[src/rtl/hazard_stall_controller_pkg.sv]
// Shared pipeline definitions for the hazard stall controller: FSM encodings,
// the hardwired-zero register and per-hazard stall counts.
package pipeline_defs;

    typedef enum logic {
        ST_RUN   = 1'b0,
        ST_STALL = 1'b1
    } state_e;

    localparam logic [4:0] REG_ZERO = 5'd0;

    localparam logic [1:0] STALL_LOADUSE    = 2'd1;
    localparam logic [1:0] STALL_BR_ALU     = 2'd1;
    localparam logic [1:0] STALL_BR_LOAD    = 2'd2;
    localparam logic [1:0] STALL_BR_MEMLOAD = 2'd1;

    // $0 is hardwired, so a write to it can never create a dependency.
    function automatic logic reg_match(input logic [4:0] dst,
                                       input logic [4:0] src,
                                       input logic       src_used);
        return (dst != REG_ZERO) && (dst == src) && src_used;
    endfunction

endpackage

[src/rtl/hazard_stall_controller_if.sv]
// ID/EX/MEM hazard fields in, pipeline stall/flush controls out.
// StallCycles/FlushCount exist only when HAZARD_PERF_EN is defined.
interface hazard_stall_controller_if #(parameter int PERF_W = 32);
    logic [4:0] IIRs;
    logic [4:0] IIRt;
    logic       IDUseRt;
    logic       beq;
    logic       bne;
    logic       jump;
    logic       BrTaken;
    logic       IEMemRead;
    logic       IERegWrite;
    logic [4:0] IERd;
    logic       EMMemRead;
    logic [4:0] EMRd;
    logic       PCWrite;
    logic       IFIDWrite;
    logic       IDEXBubble;
    logic       IFIDFlush;
    logic       StallActive;
`ifdef HAZARD_PERF_EN
    logic [PERF_W-1:0] StallCycles;
    logic [PERF_W-1:0] FlushCount;

    modport master (
        output IIRs, IIRt, IDUseRt, beq, bne, jump, BrTaken,
        output IEMemRead, IERegWrite, IERd, EMMemRead, EMRd,
        input  PCWrite, IFIDWrite, IDEXBubble, IFIDFlush, StallActive,
        input  StallCycles, FlushCount
    );
    modport slave (
        input  IIRs, IIRt, IDUseRt, beq, bne, jump, BrTaken,
        input  IEMemRead, IERegWrite, IERd, EMMemRead, EMRd,
        output PCWrite, IFIDWrite, IDEXBubble, IFIDFlush, StallActive,
        output StallCycles, FlushCount
    );
`else
    modport master (
        output IIRs, IIRt, IDUseRt, beq, bne, jump, BrTaken,
        output IEMemRead, IERegWrite, IERd, EMMemRead, EMRd,
        input  PCWrite, IFIDWrite, IDEXBubble, IFIDFlush, StallActive
    );
    modport slave (
        input  IIRs, IIRt, IDUseRt, beq, bne, jump, BrTaken,
        input  IEMemRead, IERegWrite, IERd, EMMemRead, EMRd,
        output PCWrite, IFIDWrite, IDEXBubble, IFIDFlush, StallActive
    );
`endif
endinterface

[src/rtl/hazard_stall_controller_hazard_detect.sv]
// Purely combinational stall-count calculation for the instruction in ID
// against producers in EX and MEM; zero latency.
module hazard_detect
    import pipeline_defs::*;
(
    input  logic [4:0] IIRs_i,
    input  logic [4:0] IIRt_i,
    input  logic       IDUseRt_i,
    input  logic       beq_i,
    input  logic       bne_i,
    input  logic       IEMemRead_i,
    input  logic       IERegWrite_i,
    input  logic [4:0] IERd_i,
    input  logic       EMMemRead_i,
    input  logic [4:0] EMRd_i,
    output logic [1:0] stall_n_o
);
    logic branch;
    logic ex_match;
    logic ex_live;
    logic mem_match;

    assign branch    = beq_i | bne_i;
    assign ex_match  = reg_match(IERd_i, IIRs_i, 1'b1) | reg_match(IERd_i, IIRt_i, IDUseRt_i);
    assign mem_match = reg_match(EMRd_i, IIRs_i, 1'b1) | reg_match(EMRd_i, IIRt_i, IDUseRt_i);
    // An EX register match only matters if that instruction actually produces a value.
    assign ex_live   = ex_match & (IEMemRead_i | IERegWrite_i);

    always_comb begin
        stall_n_o = 2'd0;
        if (branch) begin
            if (IEMemRead_i && ex_match)
                stall_n_o = STALL_BR_LOAD;
            else if (IERegWrite_i && ex_match)
                stall_n_o = STALL_BR_ALU;
            else if (EMMemRead_i && mem_match && !ex_live)
                stall_n_o = STALL_BR_MEMLOAD;
        end else if (IEMemRead_i && ex_match) begin
            stall_n_o = STALL_LOADUSE;
        end
    end
endmodule

[src/rtl/hazard_stall_controller.sv]
// Load-use / branch-dependency stall sequencer with taken-branch/jump IF/ID flush.
// Optional perf counters (StallCycles, FlushCount) enabled by defining HAZARD_PERF_EN.
module hazard_stall_controller
    import pipeline_defs::*;
#(
    parameter int PERF_W = 32
) (
    input  logic                        clk,
    input  logic                        reset,
    hazard_stall_controller_if.slave    hif
);
    if (PERF_W < 2) begin : g_bad_perf_w
        $error("PERF_W must be at least 2");
    end

    state_e     state_q, state_d;
    logic [1:0] rem_q, rem_d;
    logic [1:0] stall_n;
    logic       pc_write;
    logic       ifid_write;
    logic       idex_bubble;
    logic       ifid_flush;
    logic       stall_active;

    hazard_detect u_detect (
        .IIRs_i       (hif.IIRs),
        .IIRt_i       (hif.IIRt),
        .IDUseRt_i    (hif.IDUseRt),
        .beq_i        (hif.beq),
        .bne_i        (hif.bne),
        .IEMemRead_i  (hif.IEMemRead),
        .IERegWrite_i (hif.IERegWrite),
        .IERd_i       (hif.IERd),
        .EMMemRead_i  (hif.EMMemRead),
        .EMRd_i       (hif.EMRd),
        .stall_n_o    (stall_n)
    );

    always_ff @(posedge clk or posedge reset) begin
        if (reset) begin
            state_q <= ST_RUN;
            rem_q   <= 2'd0;
        end else begin
            state_q <= state_d;
            rem_q   <= rem_d;
        end
    end

    always_comb begin
        state_d      = state_q;
        rem_d        = rem_q;
        pc_write     = 1'b1;
        ifid_write   = 1'b1;
        idex_bubble  = 1'b0;
        ifid_flush   = 1'b0;
        stall_active = 1'b0;
        if (reset) begin
            state_d     = ST_RUN;
            rem_d       = 2'd0;
            pc_write    = 1'b0;
            ifid_write  = 1'b0;
            idex_bubble = 1'b1;
        end else begin
            case (state_q)
                ST_RUN: begin
                    if (stall_n != 2'd0) begin
                        // First stall cycle is spent here; a branch is re-resolved afterwards.
                        pc_write    = 1'b0;
                        ifid_write  = 1'b0;
                        idex_bubble = 1'b1;
                        if (stall_n > 2'd1) begin
                            state_d = ST_STALL;
                            rem_d   = stall_n - 2'd1;
                        end
                    end else begin
                        ifid_flush = hif.jump | ((hif.beq | hif.bne) & hif.BrTaken);
                    end
                end
                ST_STALL: begin
                    pc_write     = 1'b0;
                    ifid_write   = 1'b0;
                    idex_bubble  = 1'b1;
                    stall_active = 1'b1;
                    if (rem_q <= 2'd1) begin
                        state_d = ST_RUN;
                        rem_d   = 2'd0;
                    end else begin
                        rem_d = rem_q - 2'd1;
                    end
                end
                default: begin
                    state_d = ST_RUN;
                    rem_d   = 2'd0;
                end
            endcase
        end
    end

    assign hif.PCWrite     = pc_write;
    assign hif.IFIDWrite   = ifid_write;
    assign hif.IDEXBubble  = idex_bubble;
    assign hif.IFIDFlush   = ifid_flush;
    assign hif.StallActive = stall_active;

`ifdef HAZARD_PERF_EN
    logic [PERF_W-1:0] stall_cycles_q;
    logic [PERF_W-1:0] flush_count_q;

    always_ff @(posedge clk or posedge reset) begin
        if (reset) begin
            stall_cycles_q <= '0;
            flush_count_q  <= '0;
        end else begin
            if (!pc_write && (stall_cycles_q != '1))
                stall_cycles_q <= stall_cycles_q + 1'b1;
            if (ifid_flush && (flush_count_q != '1))
                flush_count_q <= flush_count_q + 1'b1;
        end
    end

    assign hif.StallCycles = stall_cycles_q;
    assign hif.FlushCount  = flush_count_q;
`endif

endmodule

[src/flat_wrapper.sv]
// flat-port wrapper written by rule: the top's interface ports become plain ports
module hazard_stall_controller_flat import pipeline_defs::*;
#(
    parameter int PERF_W = 32
)
  (clk, reset, hif_IIRs, hif_IIRt, hif_IDUseRt, hif_beq, hif_bne, hif_jump, hif_BrTaken, hif_IEMemRead, hif_IERegWrite, hif_IERd, hif_EMMemRead, hif_EMRd, hif_PCWrite, hif_IFIDWrite, hif_IDEXBubble, hif_IFIDFlush, hif_StallActive);
  hazard_stall_controller_if #(.PERF_W(PERF_W)) hif_i ();
  input  logic clk;
  input  logic reset;
  input wire logic [$bits(hif_i.IIRs)-1:0] hif_IIRs;
  input wire logic [$bits(hif_i.IIRt)-1:0] hif_IIRt;
  input wire logic [$bits(hif_i.IDUseRt)-1:0] hif_IDUseRt;
  input wire logic [$bits(hif_i.beq)-1:0] hif_beq;
  input wire logic [$bits(hif_i.bne)-1:0] hif_bne;
  input wire logic [$bits(hif_i.jump)-1:0] hif_jump;
  input wire logic [$bits(hif_i.BrTaken)-1:0] hif_BrTaken;
  input wire logic [$bits(hif_i.IEMemRead)-1:0] hif_IEMemRead;
  input wire logic [$bits(hif_i.IERegWrite)-1:0] hif_IERegWrite;
  input wire logic [$bits(hif_i.IERd)-1:0] hif_IERd;
  input wire logic [$bits(hif_i.EMMemRead)-1:0] hif_EMMemRead;
  input wire logic [$bits(hif_i.EMRd)-1:0] hif_EMRd;
  output wire logic [$bits(hif_i.PCWrite)-1:0] hif_PCWrite;
  output wire logic [$bits(hif_i.IFIDWrite)-1:0] hif_IFIDWrite;
  output wire logic [$bits(hif_i.IDEXBubble)-1:0] hif_IDEXBubble;
  output wire logic [$bits(hif_i.IFIDFlush)-1:0] hif_IFIDFlush;
  output wire logic [$bits(hif_i.StallActive)-1:0] hif_StallActive;
  assign hif_i.IIRs = hif_IIRs;
  assign hif_i.IIRt = hif_IIRt;
  assign hif_i.IDUseRt = hif_IDUseRt;
  assign hif_i.beq = hif_beq;
  assign hif_i.bne = hif_bne;
  assign hif_i.jump = hif_jump;
  assign hif_i.BrTaken = hif_BrTaken;
  assign hif_i.IEMemRead = hif_IEMemRead;
  assign hif_i.IERegWrite = hif_IERegWrite;
  assign hif_i.IERd = hif_IERd;
  assign hif_i.EMMemRead = hif_EMMemRead;
  assign hif_i.EMRd = hif_EMRd;
  assign hif_PCWrite = hif_i.PCWrite;
  assign hif_IFIDWrite = hif_i.IFIDWrite;
  assign hif_IDEXBubble = hif_i.IDEXBubble;
  assign hif_IFIDFlush = hif_i.IFIDFlush;
  assign hif_StallActive = hif_i.StallActive;
  hazard_stall_controller #(.PERF_W(PERF_W)) u_core (.clk(clk), .reset(reset), .hif(hif_i));
endmodule
[config.mk]
export PLATFORM = ihp-sg13g2
export DESIGN_NAME = hazard_stall_controller_flat
export DESIGN_NICKNAME = d
export VERILOG_FILES = /design/src/rtl/hazard_stall_controller_pkg.sv /design/src/rtl/hazard_stall_controller_if.sv /design/src/rtl/hazard_stall_controller_hazard_detect.sv /design/src/rtl/hazard_stall_controller.sv /design/src/flat_wrapper.sv
export SDC_FILE = /design/constraint.sdc
export NUM_CORES = 1
export LEC_CHECK = 0
export BUFFER_PORTS_ARGS = -buffer_cell sg13g2_buf_1
export CAP_MARGIN = 40
export CORE_AREA = 18 18 81 84
export DETAILED_ROUTE_END_ITERATION = 10
export DIE_AREA = 0 0 99 102
export GPL_ROUTABILITY_DRIVEN = 0
export GPL_TIMING_DRIVEN = 0
export HOLD_SLACK_MARGIN = 0.05
export PLACE_DENSITY_LB_ADDON = 0.3
export REMOVE_ABC_BUFFERS = 1
export SLEW_MARGIN = 20
export SYNTH_ARGS = -nofsm -noshare
export SYNTH_HDL_FRONTEND = slang
export SYNTH_SLANG_ARGS = --single-unit
[constraint.sdc]
create_clock -name clk -period 0.9 [get_ports clk]
set_input_delay 0.09 -clock clk [delete_from_list [all_inputs] [get_ports clk]]
set_output_delay 0.09 -clock clk [all_outputs]
set_load 0.02 [all_outputs]
**Word-level counts from Yosys, hierarchy flattened**

Cells that the tools add are included.

- Latch bits: 0
- Bits in read-only memories: 0
- Logic and storage cells: 61
- Input port bits: 30
- Memories: 0
- Register bits after elaboration: 3
- RAM bits: 0
- Output and inout bits: 5

- Mux-type cells: 26
- Equal/unequal tests: 6
- Add/subtract/negate cells: 2
- $lt $le $gt $ge: 2
- Bitwise logic cells: 8
- Reductions and logical operators: 15
- Multiply operators: 0
- Div/mod/pow operators: 0
- Shifts and indexed selects: 0

Operators with widths:

| operator | count |
|---|---|
| $eq 5x5->1 | 4 |
| $mux 1 | 16 |
| $mux 2 | 6 |
| $logic_and 1x1->1 | 10 |
| $reduce_bool 5->1 | 2 |
| $ne 3x2->1 const B | 2 |
| $pmux 1 s2 | 3 |
| $or 1x1->1 | 5 |
| $pmux 2 s2 | 1 |
| $sub 2x1->2 const B | 2 |
| $and 1x1->1 | 2 |
| $gt 2x1->1 const B | 1 |
| $le 2x1->1 const B | 1 |
| $reduce_and 2->1 | 1 |
| $reduce_bool 2->1 | 1 |
| $logic_not 1->1 | 1 |
| $not 1->1 | 1 |

**Logic depth before layout (Yosys ltp)**

Gate-level depths: netlist (run 1).

- Depth in word-level cells: 16
- Depth in mapped cells: 6
- Gate-level depth less buffers: 5

**By module**

Synthesis (run 1) repeated with hierarchy kept, for this count alone.

- Cell total of the unflattened synthesis: 67
- Area total of the unflattened synthesis: 865.4 um^2

By module, submodules not included:

| module | area each (um^2) | times used | sequential area each (um^2) | cells an instance |
|---|---|---|---|---|
| hazard_detect | 535.2 | 1 | 0.0 | 44 |
| hazard_stall_controller | 330.2 | 1 | 147.0 | 23 |

**Least setup slack after synthesis (run 1)**

No wires, ideal clock.

- Path type: input to output
- Start point: input port hif_IIRt[4]
- End point: output port hif_PCWrite
- Buffers on the path: 1
- Stages: 6
- Data arrival time: 0.914 ns
- Data required time: 0.810 ns
- Slack: -0.104 ns
- Cell sequence: xor2_1 -> nor4_1 -> nand3_1 -> a221oi_1 -> nor3_1 -> buf_1

- Longest elaborated chain between the ends: 15

Ends and longest elaborated chain:

| element | RTL line | text |
|---|---|---|
| start, declared | flat_wrapper.sv:11 | `input wire logic [$bits(hif_i.IIRt)-1:0] hif_IIRt;` |
| $eq 5x5->1 | hazard_stall_controller_pkg.sv:21 | `return (dst != REG_ZERO) && (dst == src) && src_used;` |
| $logic_and 1x1->1 (2 in a row) | hazard_stall_controller_pkg.sv:21 |  |
| $or 1x1->1 | hazard_stall_controller_hazard_detect.sv:24 | `assign ex_match = reg_match(IERd_i, IIRs_i, 1'b1) \| reg_match(IERd_i, IIRt_i, IDUseRt_i);` |
| $and 1x1->1 | hazard_stall_controller_hazard_detect.sv:27 | `assign ex_live = ex_match & (IEMemRead_i \| IERegWrite_i);` |
| $logic_not 1->1 | hazard_stall_controller_hazard_detect.sv:36 | `else if (EMMemRead_i && mem_match && !ex_live)` |
| $logic_and 1x1->1 | hazard_stall_controller_hazard_detect.sv:36 |  |
| $mux 1 | hazard_stall_controller_hazard_detect.sv:36 |  |
| $mux 1 | hazard_stall_controller_hazard_detect.sv:34 | `else if (IERegWrite_i && ex_match)` |
| $mux 2 | hazard_stall_controller_hazard_detect.sv:32 | `if (IEMemRead_i && ex_match)` |
| $mux 2 * | hazard_stall_controller_hazard_detect.sv:31 | `if (branch) begin` |
| $reduce_bool 2->1 * | hazard_stall_controller.sv:66 | `if (stall_n != 2'd0) begin` |
| $mux 1 * | - |  |
| $pmux 1 s2 * | - |  |
| $mux 1 * | - |  |
| end, declared | flat_wrapper.sv:22 | `output wire logic [$bits(hif_i.PCWrite)-1:0] hif_PCWrite;` |

Every way passes the cells marked *; elsewhere a longest branch is shown, timed or not.

**Final worst setup path (run 1)**

- Start point: input port hif_EMRd[2]
- End point: output port hif_IDEXBubble

- Longest elaborated chain between the ends: 14

Ends and longest elaborated chain:

| element | RTL line | text |
|---|---|---|
| start, declared | flat_wrapper.sv:21 | `input wire logic [$bits(hif_i.EMRd)-1:0] hif_EMRd;` |
| $eq 5x5->1 or $reduce_bool 5->1 (tied branches) | hazard_stall_controller_pkg.sv:21 |  |
| $logic_and 1x1->1 (2 in a row) | hazard_stall_controller_pkg.sv:21 |  |
| $or 1x1->1 * | hazard_stall_controller_hazard_detect.sv:25 | `assign mem_match = reg_match(EMRd_i, IIRs_i, 1'b1) \| reg_match(EMRd_i, IIRt_i, IDUseRt_i);` |
| $logic_and 1x1->1 * (2 in a row) | hazard_stall_controller_hazard_detect.sv:36 |  |
| $mux 1 * | hazard_stall_controller_hazard_detect.sv:36 |  |
| $mux 1 * | hazard_stall_controller_hazard_detect.sv:34 |  |
| $mux 2 * | hazard_stall_controller_hazard_detect.sv:32 |  |
| $mux 2 * | hazard_stall_controller_hazard_detect.sv:31 |  |
| $reduce_bool 2->1 * | hazard_stall_controller.sv:66 |  |
| $mux 1 * | hazard_stall_controller.sv:66 |  |
| $pmux 1 s2 * | hazard_stall_controller.sv:64 | `case (state_q)` |
| $mux 1 * | hazard_stall_controller.sv:57 | `if (reset) begin` |
| end, declared | flat_wrapper.sv:24 | `output wire logic [$bits(hif_i.IDEXBubble)-1:0] hif_IDEXBubble;` |

Marks and branches as above.

==> results of run 1 <==
[repair_timing]
action | CTS | global route
setup endpoints to repair | 4 | 4
pin swaps | 16 | 1
setup buffers | 2 | 0
resized for setup | 32 | 2
[path summary, 6_finish.rpt]
path,from,endpoint
max reg2reg,u_core.state_q,u_core.rem_q[1]
min,reset,u_core.state_q
min in group asynchronous,reset,u_core.rem_q[1]
max,hif_EMRd[2],hif_IDEXBubble
min reg2reg,u_core.rem_q[1],u_core.rem_q[1]
max in group asynchronous,reset,u_core.state_q
[power breakdown]
part	internal (mW)	total, mW	switching [mW]
Clock	0.0682	0.109	0.0409
Sequential	0.183	0.183	0.000862
Combinational	0.120	0.201	0.0813
Total	0.370	0.494	0.123
[sequential cells by signal (all words and copies together) (netlist names)]
name / count
u_core.rem_q: 2
u_core.state_q: 1
[per-stage QoR]
stage	area (um2)	hold slack [ns]	std cells	total power, mW
floorplan	766	0.143	56	0.258
global placement	1010	0.272	90	0.321
detailed placement	1010	0.276	90	0.323
CTS	1310	0.139	96	0.490
global route	1330	0.140	96	0.528
finish	1330	0.137	96	0.494
[final cells by class]
| class | count | area [um2] |
|---|---|---|
| Fill cell | 283 | 2680 |
| Multi-Input combinational cell | 51 | 655 |
| Timing Repair Buffer | 36 | 488 |
| Sequential cell | 3 | 147 |
| Clock buffer | 3 | 27.2 |
| Inverter | 2 | 10.9 |
| Clock inverter | 1 | 5.44 |
[critical path, cell delays in order]
cell	delay (ns)
buf_16	0.06
xor2_1	0.11
nor4_2	0.16
nand3_1	0.10
a221oi_1	0.15
buf_2	0.12
or3_1	0.09
buf_8	0.08
[metal layers]
metal	GRT usage	vias to the layer above	routed length (um)
Metal4	0	0	36
Metal3	0.0539	4	1090
Metal1	-	280	-
Metal5	0	-	0
Metal2	0.0893	212	1320
[cell usage in the layout, fill, tap and decap left out, types with 2 or more instances in the layout]
cell type / count
buf_8: 8
buf_2: 10
nor3_2: 3
a21oi_1: 4
nor4_2: 2
xnor2_1: 4
buf_1: 18
nor4_1: 3
nand2_1: 2
xor2_1: 16
dfrbpq_1: 3
buf_16: 2
or2_1: 2
inv_1: 3
nand3_1: 2
or3_1: 2
[logic make-up (layout without fill, tap and decap cells)]
| family | count (synthesis) | count (layout) | synth area share |
|---|---|---|---|
| and+or+nand+nor | 24 | 24 | 0.308 |
| xor gates and xnor gates | 20 | 20 | 0.376 |
| AOI/OAI and AO/OA | 6 | 6 | 0.0798 |
| DFF | 3 | 3 | 0.190 |
| buffers and inverters | 3 | 42 | 0.0235 |
| muxes | 1 | 1 | 0.0235 |
==> metrics.txt, run 1 <==
Data arrival, critical path between 0.9 and 1 ns; crit path launch type input port; die area 10,100 um2; Top Ports 35; dominant register cell in the synthesized netlist dfrbpq_1; nets 127; RSZ-0062 raised after global routing true; vias in the first global route about 570; largest area contributor in the netlist xor2_1; post-DP HPWL around 2.0 mm; fin. max-slew vios 0; initial antenna violation count 0; global-route wire length before repair 3.73 mm; crit path kind in2out; row count 17; IR drop worst, VDD 902 uV; FF-to-FF path depth 3; HP Class in2reg; Max-Slew Margin vs Limit 0.939; maxcap violations 0; Seq/Total Area, Yosys 0.190; Vias just under 500; final setup slack of the worst path -0.161 ns; Initial Util 0.193; first drt pass iteration count 4; pre-CTS WS -0.263 ns; Vias/cell 5.17; chip height 102 um; CTS Hold Bufs 0; Slew @ Worst Pin 0.154 ns; post-route ant nets 0; synth cell count leaders 16 x xor2_1, 5 x nor4_1, 4 x a21oi_1, 4 x nor3_1, 4 x xnor2_1; largest net degree at the start of global routing 7; die span in x 99 um; fin crit period roughly 1.1 ns; share of cells above drive strength 1 0.281; GRT Total Usage 0.0349; IO Port Bufs 34; crit share post-route 1.18; Cells after Synth between 50 and 60; Synth top area share 0.300; setup violators final 4; Critical Path RT 0.81 ns; DR iter-0 viols 9; Root Driver buf_2; max-fanout violation count 0; CTS tree built; Area growth syn-to-layout 72.5%; total wire length 2.45 mm; YS warnings 1; total negative slack -0.574 ns; Yosys cell types 21; final core occ 0.333; Hold Path Depth 2; Clk Latency, worst-skew pair 0.13 ns; clk sink count 3; R2R Setup Slk 0.19 ns; H-tree levels 1; outcome finished, violations left; PD cells approximately 370 nW/um2; Yosys reg bits 3; GR Overflow Total 0; CTS max path bufs 2; Peak Freq 0.942 GHz; CP Max Fanout 3; Hold Fails Final Rpt 0; ranking of synthesized cells by area xor2_1 30%, dfrbpq_1 19%, xnor2_1 7.5%; antenna cells 0; DR DRC count 0; TAP cells 0; top-count cell post-synth xor2_1; CP Capture Type output pin; Worst Skew roughly 0.00055 ns; Wirelength per Cell 25.5 um; Clock Pin Slew Worst Setup and Hold Paths 0.03 ns; post-synthesis average cell area 13.6 um2; violated checks negative setup slack; CTS Buf Count 3; Core ar. 4010 um2; post-synth design cell area 773 um2; Lkg Pwr ~170 nW
(Power assumes the default switching activity.)
==> inputs of run 2 (changes only) <==
--- a/config.mk
+++ b/config.mk
@@ -8,6 +8,7 @@
 export BUFFER_PORTS_ARGS = -buffer_cell sg13g2_buf_1
 export CAP_MARGIN = 40
 export CORE_AREA = 18 18 81 84
+export CTS_BUF_LIST = sg13g2_buf_8
 export DETAILED_ROUTE_END_ITERATION = 10
 export DIE_AREA = 0 0 99 102
 export GPL_ROUTABILITY_DRIVEN = 0
==> run 2 against run 1 <==
- the flow still finishes with violations (negative setup slack)
- utilization grew 1.3 points
- register-to-register slack is essentially flat
- hold slack gained 0.022 ns
- first-iteration DRC count grew 56%
- combinational power is essentially flat
- worst setup slack lost 0.0055 ns
- sequential share of layout area shrank 0.42 points
- sequential cell count is the same
- global-route usage is essentially flat
- sequential power is essentially flat
- non-clock buffer count is the same
- largest cell class unchanged
==> metrics.txt, run 2 (synthesized netlist as in run 1, its figures left out) <==
Worst Skew 0.0000771 ns (-0.000477 ns); chip height 102 um (unchanged); DR DRC count 0 (unchanged); CP Capture Type output pin; global-route wire length before repair 3.72 mm (-0.19%); fill count 281 (-0.71%); Final Cell Area 1390 um2 (+3.9%); Reg with most FFs u_core.rem_q; initial antenna violation count 0 (unchanged); most frequent cells in the layout 16 x xor2_1, 16 x buf_1, 11 x buf_8; fin. max-slew vios 0 (unchanged); H-tree levels 1 (unchanged); Clock Pin Slew Worst Setup and Hold Paths 0.02 ns (about the same); outcome finished, violations left; Max-Slew Margin vs Limit 0.939 (about the same); max reg flops 2 (unchanged); Lkg Pwr 173 nW (-0.80%); CTS Hold Bufs 0 (unchanged); Vias 501 (+1.0%); fin crit period 1.07 ns (+0.00545 ns); Peak Freq 0.938 GHz (-0.51%); Vias/cell 5.22 (+1.0%); CTS max path bufs 2 (unchanged); crit share post-route 1.19 (+0.00606); Hold Fails Final Rpt 0 (unchanged); GR Overflow Total 0 (unchanged); PD cells 500 nW/um2 (+35%); storage element area 147 um2 (unchanged); DR iter-0 viols 14 (+5); Reg-to-Reg Start u_core.state_q; Initial Util 0.193 (unchanged); Core ar. 4010 um2 (unchanged); final setup slack of the worst path -0.167 ns (-0.00545 ns); nets 127 (unchanged); setup violators final 4 (unchanged); TAP cells 0 (unchanged); Area growth syn-to-layout 79.3%; IR drop worst, VDD 1210 uV (+34%); total wire length 2.47 mm (+0.73%); total negative slack -0.596 ns (-0.0218 ns); HP Class in2reg; row count 17 (unchanged); antenna cells 0 (unchanged); pre-CTS WS -0.263 ns (unchanged); Slew @ Worst Pin 0.154 ns (+0.00000739 ns); die area 10,100 um2 (unchanged); post-route ant nets 0 (unchanged); CTS tree built; largest net degree at the start of global routing 7 (unchanged); crit path kind in2out; RSZ-0062 raised after global routing true; share of cells above drive strength 1 0.313 (+0.0313); GRT Total Usage 0.0346 (-0.000313); post-DP HPWL 2.04 mm (unchanged); Wirelength per Cell 25.7 um (+0.73%); CP Max Fanout 3 (unchanged); IO Port Bufs 34 (unchanged); first drt pass iteration count 4 (unchanged); worst r2r dst u_core.rem_q[1]; die span in x 99 um (unchanged); crit path capture hif_IDEXBubble; maxcap violations 0 (unchanged); CTS Buf Count 3 (unchanged); vias in the first global route 566 (unchanged); Clk Latency, worst-skew pair 0.12 ns (about the same); R2R Setup Slk 0.18 ns (about the same); placed cell area 1010 um2 (unchanged); violated checks negative setup slack; clk sink count 3 (unchanged); Root Driver buf_8; Top Ports 35 (unchanged); Largest regs u_core.rem_q x2, u_core.state_q x1; max-fanout violation count 0 (unchanged); Critical Path RT 0.81 ns (about the same); Data arrival, critical path 0.98 ns (about the same); crit path launch type input port; multi-input logic area 660 um2 (+0.83%); FF-to-FF path depth 3 (unchanged); Crit. Startpoint hif_EMRd[2]
==> run 2: stage by stage <==
stage                     total power [mW]   util  instances  hold slack, ns
after floorplan                      0.258      -         56           0.143
after global placement               0.321  0.252         90           0.272
after detailed placement             0.323  0.252         90           0.276
after CTS                            0.689  0.338         96           0.158
after global routing                 0.728  0.346         96           0.170
final                                0.694  0.346         96           0.159
==> run 2: critical path, cell delays in order <==
cell and delay (ns):
buf_16 0.06, xor2_1 0.11, nor4_2 0.17, nand3_1 0.10, a221oi_1 0.16, buf_2 0.12
or3_1 0.09, buf_8 0.08
==> run 2: layout make-up <==
type | count | area share
clock buffers | 3 | 0.0510
clock inverters | 1 | 0.00393
inverters | 2 | 0.00785
multi-input cells | 51 | 0.476
flip-flops and latches | 3 | 0.106
repair buffers | 36 | 0.355
==> run 2: metal layers <==
metal   vias to the layer above  wire, um  track usage
Metal1                      281         -            -
Metal2                      216      1340       0.0879
Metal3                        4      1100       0.0539
Metal4                        0        27            0
Metal5                        -         0            0
==> run 2: timing repair <==
action,4_1_cts,5_1_grt
setup buffers,2,0
pin swaps,16,5
gates resized for setup,32,5
endpoints found under the setup margin,4,7
==> run 2: power by group <==
part | switching (mW) | internal, mW | total, mW
clock network | 0.0599 | 0.247 | 0.307
registers | 0.000892 | 0.183 | 0.184
logic | 0.0821 | 0.121 | 0.203
total | 0.143 | 0.551 | 0.694
==> run 2: worst min-delay path by stage <==
stage	from	endpoint	cells past startpoint
after global placement	reset	u_core.state_q	2
after global routing	reset	u_core.rem_q[0]	2
after CTS	reset	u_core.state_q	2
final	reset	u_core.rem_q[0]	2
after detailed placement	u_core.rem_q[1]	u_core.rem_q[1]	1
after floorplan	reset	u_core.rem_q[0]	1
==> inputs of run 3 (changes only) <==
--- a/config.mk
+++ b/config.mk
@@ -16,6 +16,7 @@
 export HOLD_SLACK_MARGIN = 0.05
 export PLACE_DENSITY_LB_ADDON = 0.3
 export REMOVE_ABC_BUFFERS = 1
+export SETUP_SLACK_MARGIN = 0.2
 export SLEW_MARGIN = 20
 export SYNTH_ARGS = -nofsm -noshare
 export SYNTH_HDL_FRONTEND = slang
==> constraint.sdc (replaced) <==
create_clock -name clk -period 0.95 [get_ports clk]
set_input_delay 0.095 -clock clk [delete_from_list [all_inputs] [get_ports clk]]
set_output_delay 0.095 -clock clk [all_outputs]
set_load 0.02 [all_outputs]
==> run 3 against run 2 <==
- sequential power is 5% lower
- sequential cell count stayed put
- global-route usage is 0.13 points higher
- the flow still finishes with violations (negative setup slack)
- total power is 1.0% lower
==> metrics.txt, run 3 (synthesized netlist as in run 1, its figures left out) <==
Int Power 0.550 mW (-0.20%); Peak Freq 0.927 GHz; first drt pass iteration count 4 (unchanged); Hold Path Depth 2 (unchanged); Hold Fails Final Rpt 0 (unchanged); crit path buf inv count 3 (unchanged); Area growth syn-to-layout 100%; CTS tree built; total negative slack -0.446 ns (+0.149 ns); Largest regs u_core.rem_q x2, u_core.state_q x1; GR Overflow Total 0 (unchanged); max-fanout violation count 0 (unchanged); CTS Hold Bufs 0 (unchanged); CP cell instances buf_16 -> xor2_1 -> nor4_2 -> nand3_1 -> a221oi_1 -> buf_2 -> or3_1 -> buf_8; IR drop worst, VDD 1450 uV (+20%); Inst Count DP 90 (unchanged); switch share 0.199 (-0.00678); TAP cells 0 (unchanged); most frequent cells in the layout 16 x xor2_1, 15 x buf_8, 12 x buf_1; Lkg Pwr 167 nW (-3.4%); Vias 506 (+1.0%); Flop pwr share 0.254 (-0.011); final core occ 0.386 (+0.0398); Wirelength per Cell 26.0 um (+1.3%); violated checks negative setup slack; Slew @ Worst Pin 0.154 ns (+0.000807 ns); worst r2r dst u_core.rem_q[1]; Max-Slew Margin vs Limit 0.938 (about the same); crit path launch type input port; post-route ant nets 0 (unchanged); final setup slack of the worst path -0.129 ns (+0.0374 ns); Worst Skew 0.000247 ns (+0.000170 ns); Switch Pwr 0.137 mW (-4.3%); CTS max path bufs 2 (unchanged); slowest stage delay, CP 0.17 ns (about the same); fin crit period between 1 and 1.5 ns; GRT Metal4 Usage 0 (unchanged); post-DP HPWL 2.04 mm (unchanged); Clk Latency, worst-skew pair 0.12 ns (about the same); DR iter-0 viols 20 (+6); Root Driver buf_8; R2R Setup Slk 0.23 ns (+0.05 ns); GR Util Metal2 0.0921 (+0.00423); crit path kind in2out; Top Ports 35 (unchanged); Metal3 Use GR 0.0550 (+0.00111); most common cell after layout, fill and taps aside xor2_1; die area 10,100 um2 (unchanged); max reg flops 2 (unchanged); chip height 102 um (unchanged); IO Port Bufs 34 (unchanged); Clock Pin Slew Worst Setup and Hold Paths 0.02 ns (about the same); row count 17 (unchanged); Clk network pwr share 0.423 (-0.019); Critical Path RT 0.85 ns (+0.04 ns); RSZ-0062 raised after global routing true; share of cells above drive strength 1 0.381 (+0.0689); outcome finished, violations left; crit share post-route 1.14; delay-heaviest family, CP simple AND/OR/NAND/NOR gates; Data arrival, critical path 0.98 ns (about the same); vias in the first global route 576 (+1.8%); clk sink count 3 (unchanged); GRT Total Usage 0.0359 (+0.00125); maxcap violations 0 (unchanged); CTS Buf Count 3 (unchanged); Core ar. 4010 um2 (unchanged); Layout Cells excl Fill 97 (+1.0%); die span in x 99 um (unchanged); fin. max-slew vios 0 (unchanged); HP Start reset; Reg-to-Reg Start u_core.state_q; PD cells 444 nW/um2 (-11%); DR DRC count 0 (unchanged); CP Capture Type output pin; H-tree levels 1 (unchanged); CP max-delay cell nor4_2; GRT busiest layer Metal2; Reg with most FFs u_core.rem_q; global-route wire length before repair 3.84 mm (+3.3%); setup violators final 4 (unchanged); Combinational Power Share 0.324 (+0.032); FF-to-FF path depth 3 (unchanged); Initial Util 0.193 (unchanged); Vias/cell 5.22 (about the same); HP Class in2reg; hold endpoint u_core.state_q; total wire length 2.53 mm (+2.4%); CP Max Fanout 3 (unchanged); initial antenna violation count 0 (unchanged); nets 128 (+0.79%); antenna cells 0 (unchanged); largest net degree at the start of global routing 7 (unchanged)
[run 3: repair_timing]
action | 4_1_cts | 5_1_grt
gates resized for setup | 43 | 9
setup endpoints to repair | 7 | 7
setup buffers | 3 | 0
pin swaps | 17 | 8
cloned | 0 | 0
[run 3: metal layers]
| metal | wire (um) | share of wire |
|---|---|---|
| Metal2 | 1410 | 0.56 |
| Metal3 | 1080 | 0.43 |
| Metal4 | 34 | 0.013 |
| Metal5 | 0 | 0 |
[run 3: how the worst max path moves through the flow]
stage / start / endpoint / depth (start not counted)
after CTS: hif_EMRd[2] / hif_IDEXBubble / 8
after floorplan: hif_IERd[2] / hif_IFIDWrite / 4
after detailed placement: hif_EMRd[4] / hif_IDEXBubble / 7
after global placement: hif_EMRd[4] / hif_IDEXBubble / 7
final: hif_EMRd[2] / hif_IDEXBubble / 8
after global routing: hif_EMRd[2] / hif_IDEXBubble / 8
[run 3: worst register-to-register path, stage by stage (launching register included)]
cell and delay [ns]:
dfrbpq_1 0.21, nand3b_1 0.11, or3_1 0.19, and4_1 0.09
[run 3: power groups by stage]
stage          Clock [mW]  Sequential (mW)  Combinational [mW]
3_3_place_gp            0            0.175               0.129
2_1_floorplan           0            0.175              0.0696
3_5_place_dp            0            0.175               0.131
5_1_grt             0.309            0.174               0.237
6_report            0.290            0.174               0.222
4_1_cts             0.294            0.174               0.207
[run 3: cell type report]
type                       instances  area, um2
sequential                         3        147
fill                             272       2460
clock buffer                       3       70.8
clock inverter                     1       5.44
inverter                           2       10.9
multi-input combinational         51        673
timing repair buffer              37        639
[run 3: stage by stage]
stage	instance area (um2)	setup WS, ns	power (mW)	hold WS [ns]
3_3_place_gp	1010	-0.207	0.304	0.277
3_5_place_dp	1010	-0.223	0.306	0.276
4_1_cts	1470	-0.0810	0.675	0.163
2_1_floorplan	766	0.00323	0.245	0.148
5_1_grt	1550	-0.187	0.720	0.181
6_report	1550	-0.129	0.686	0.169
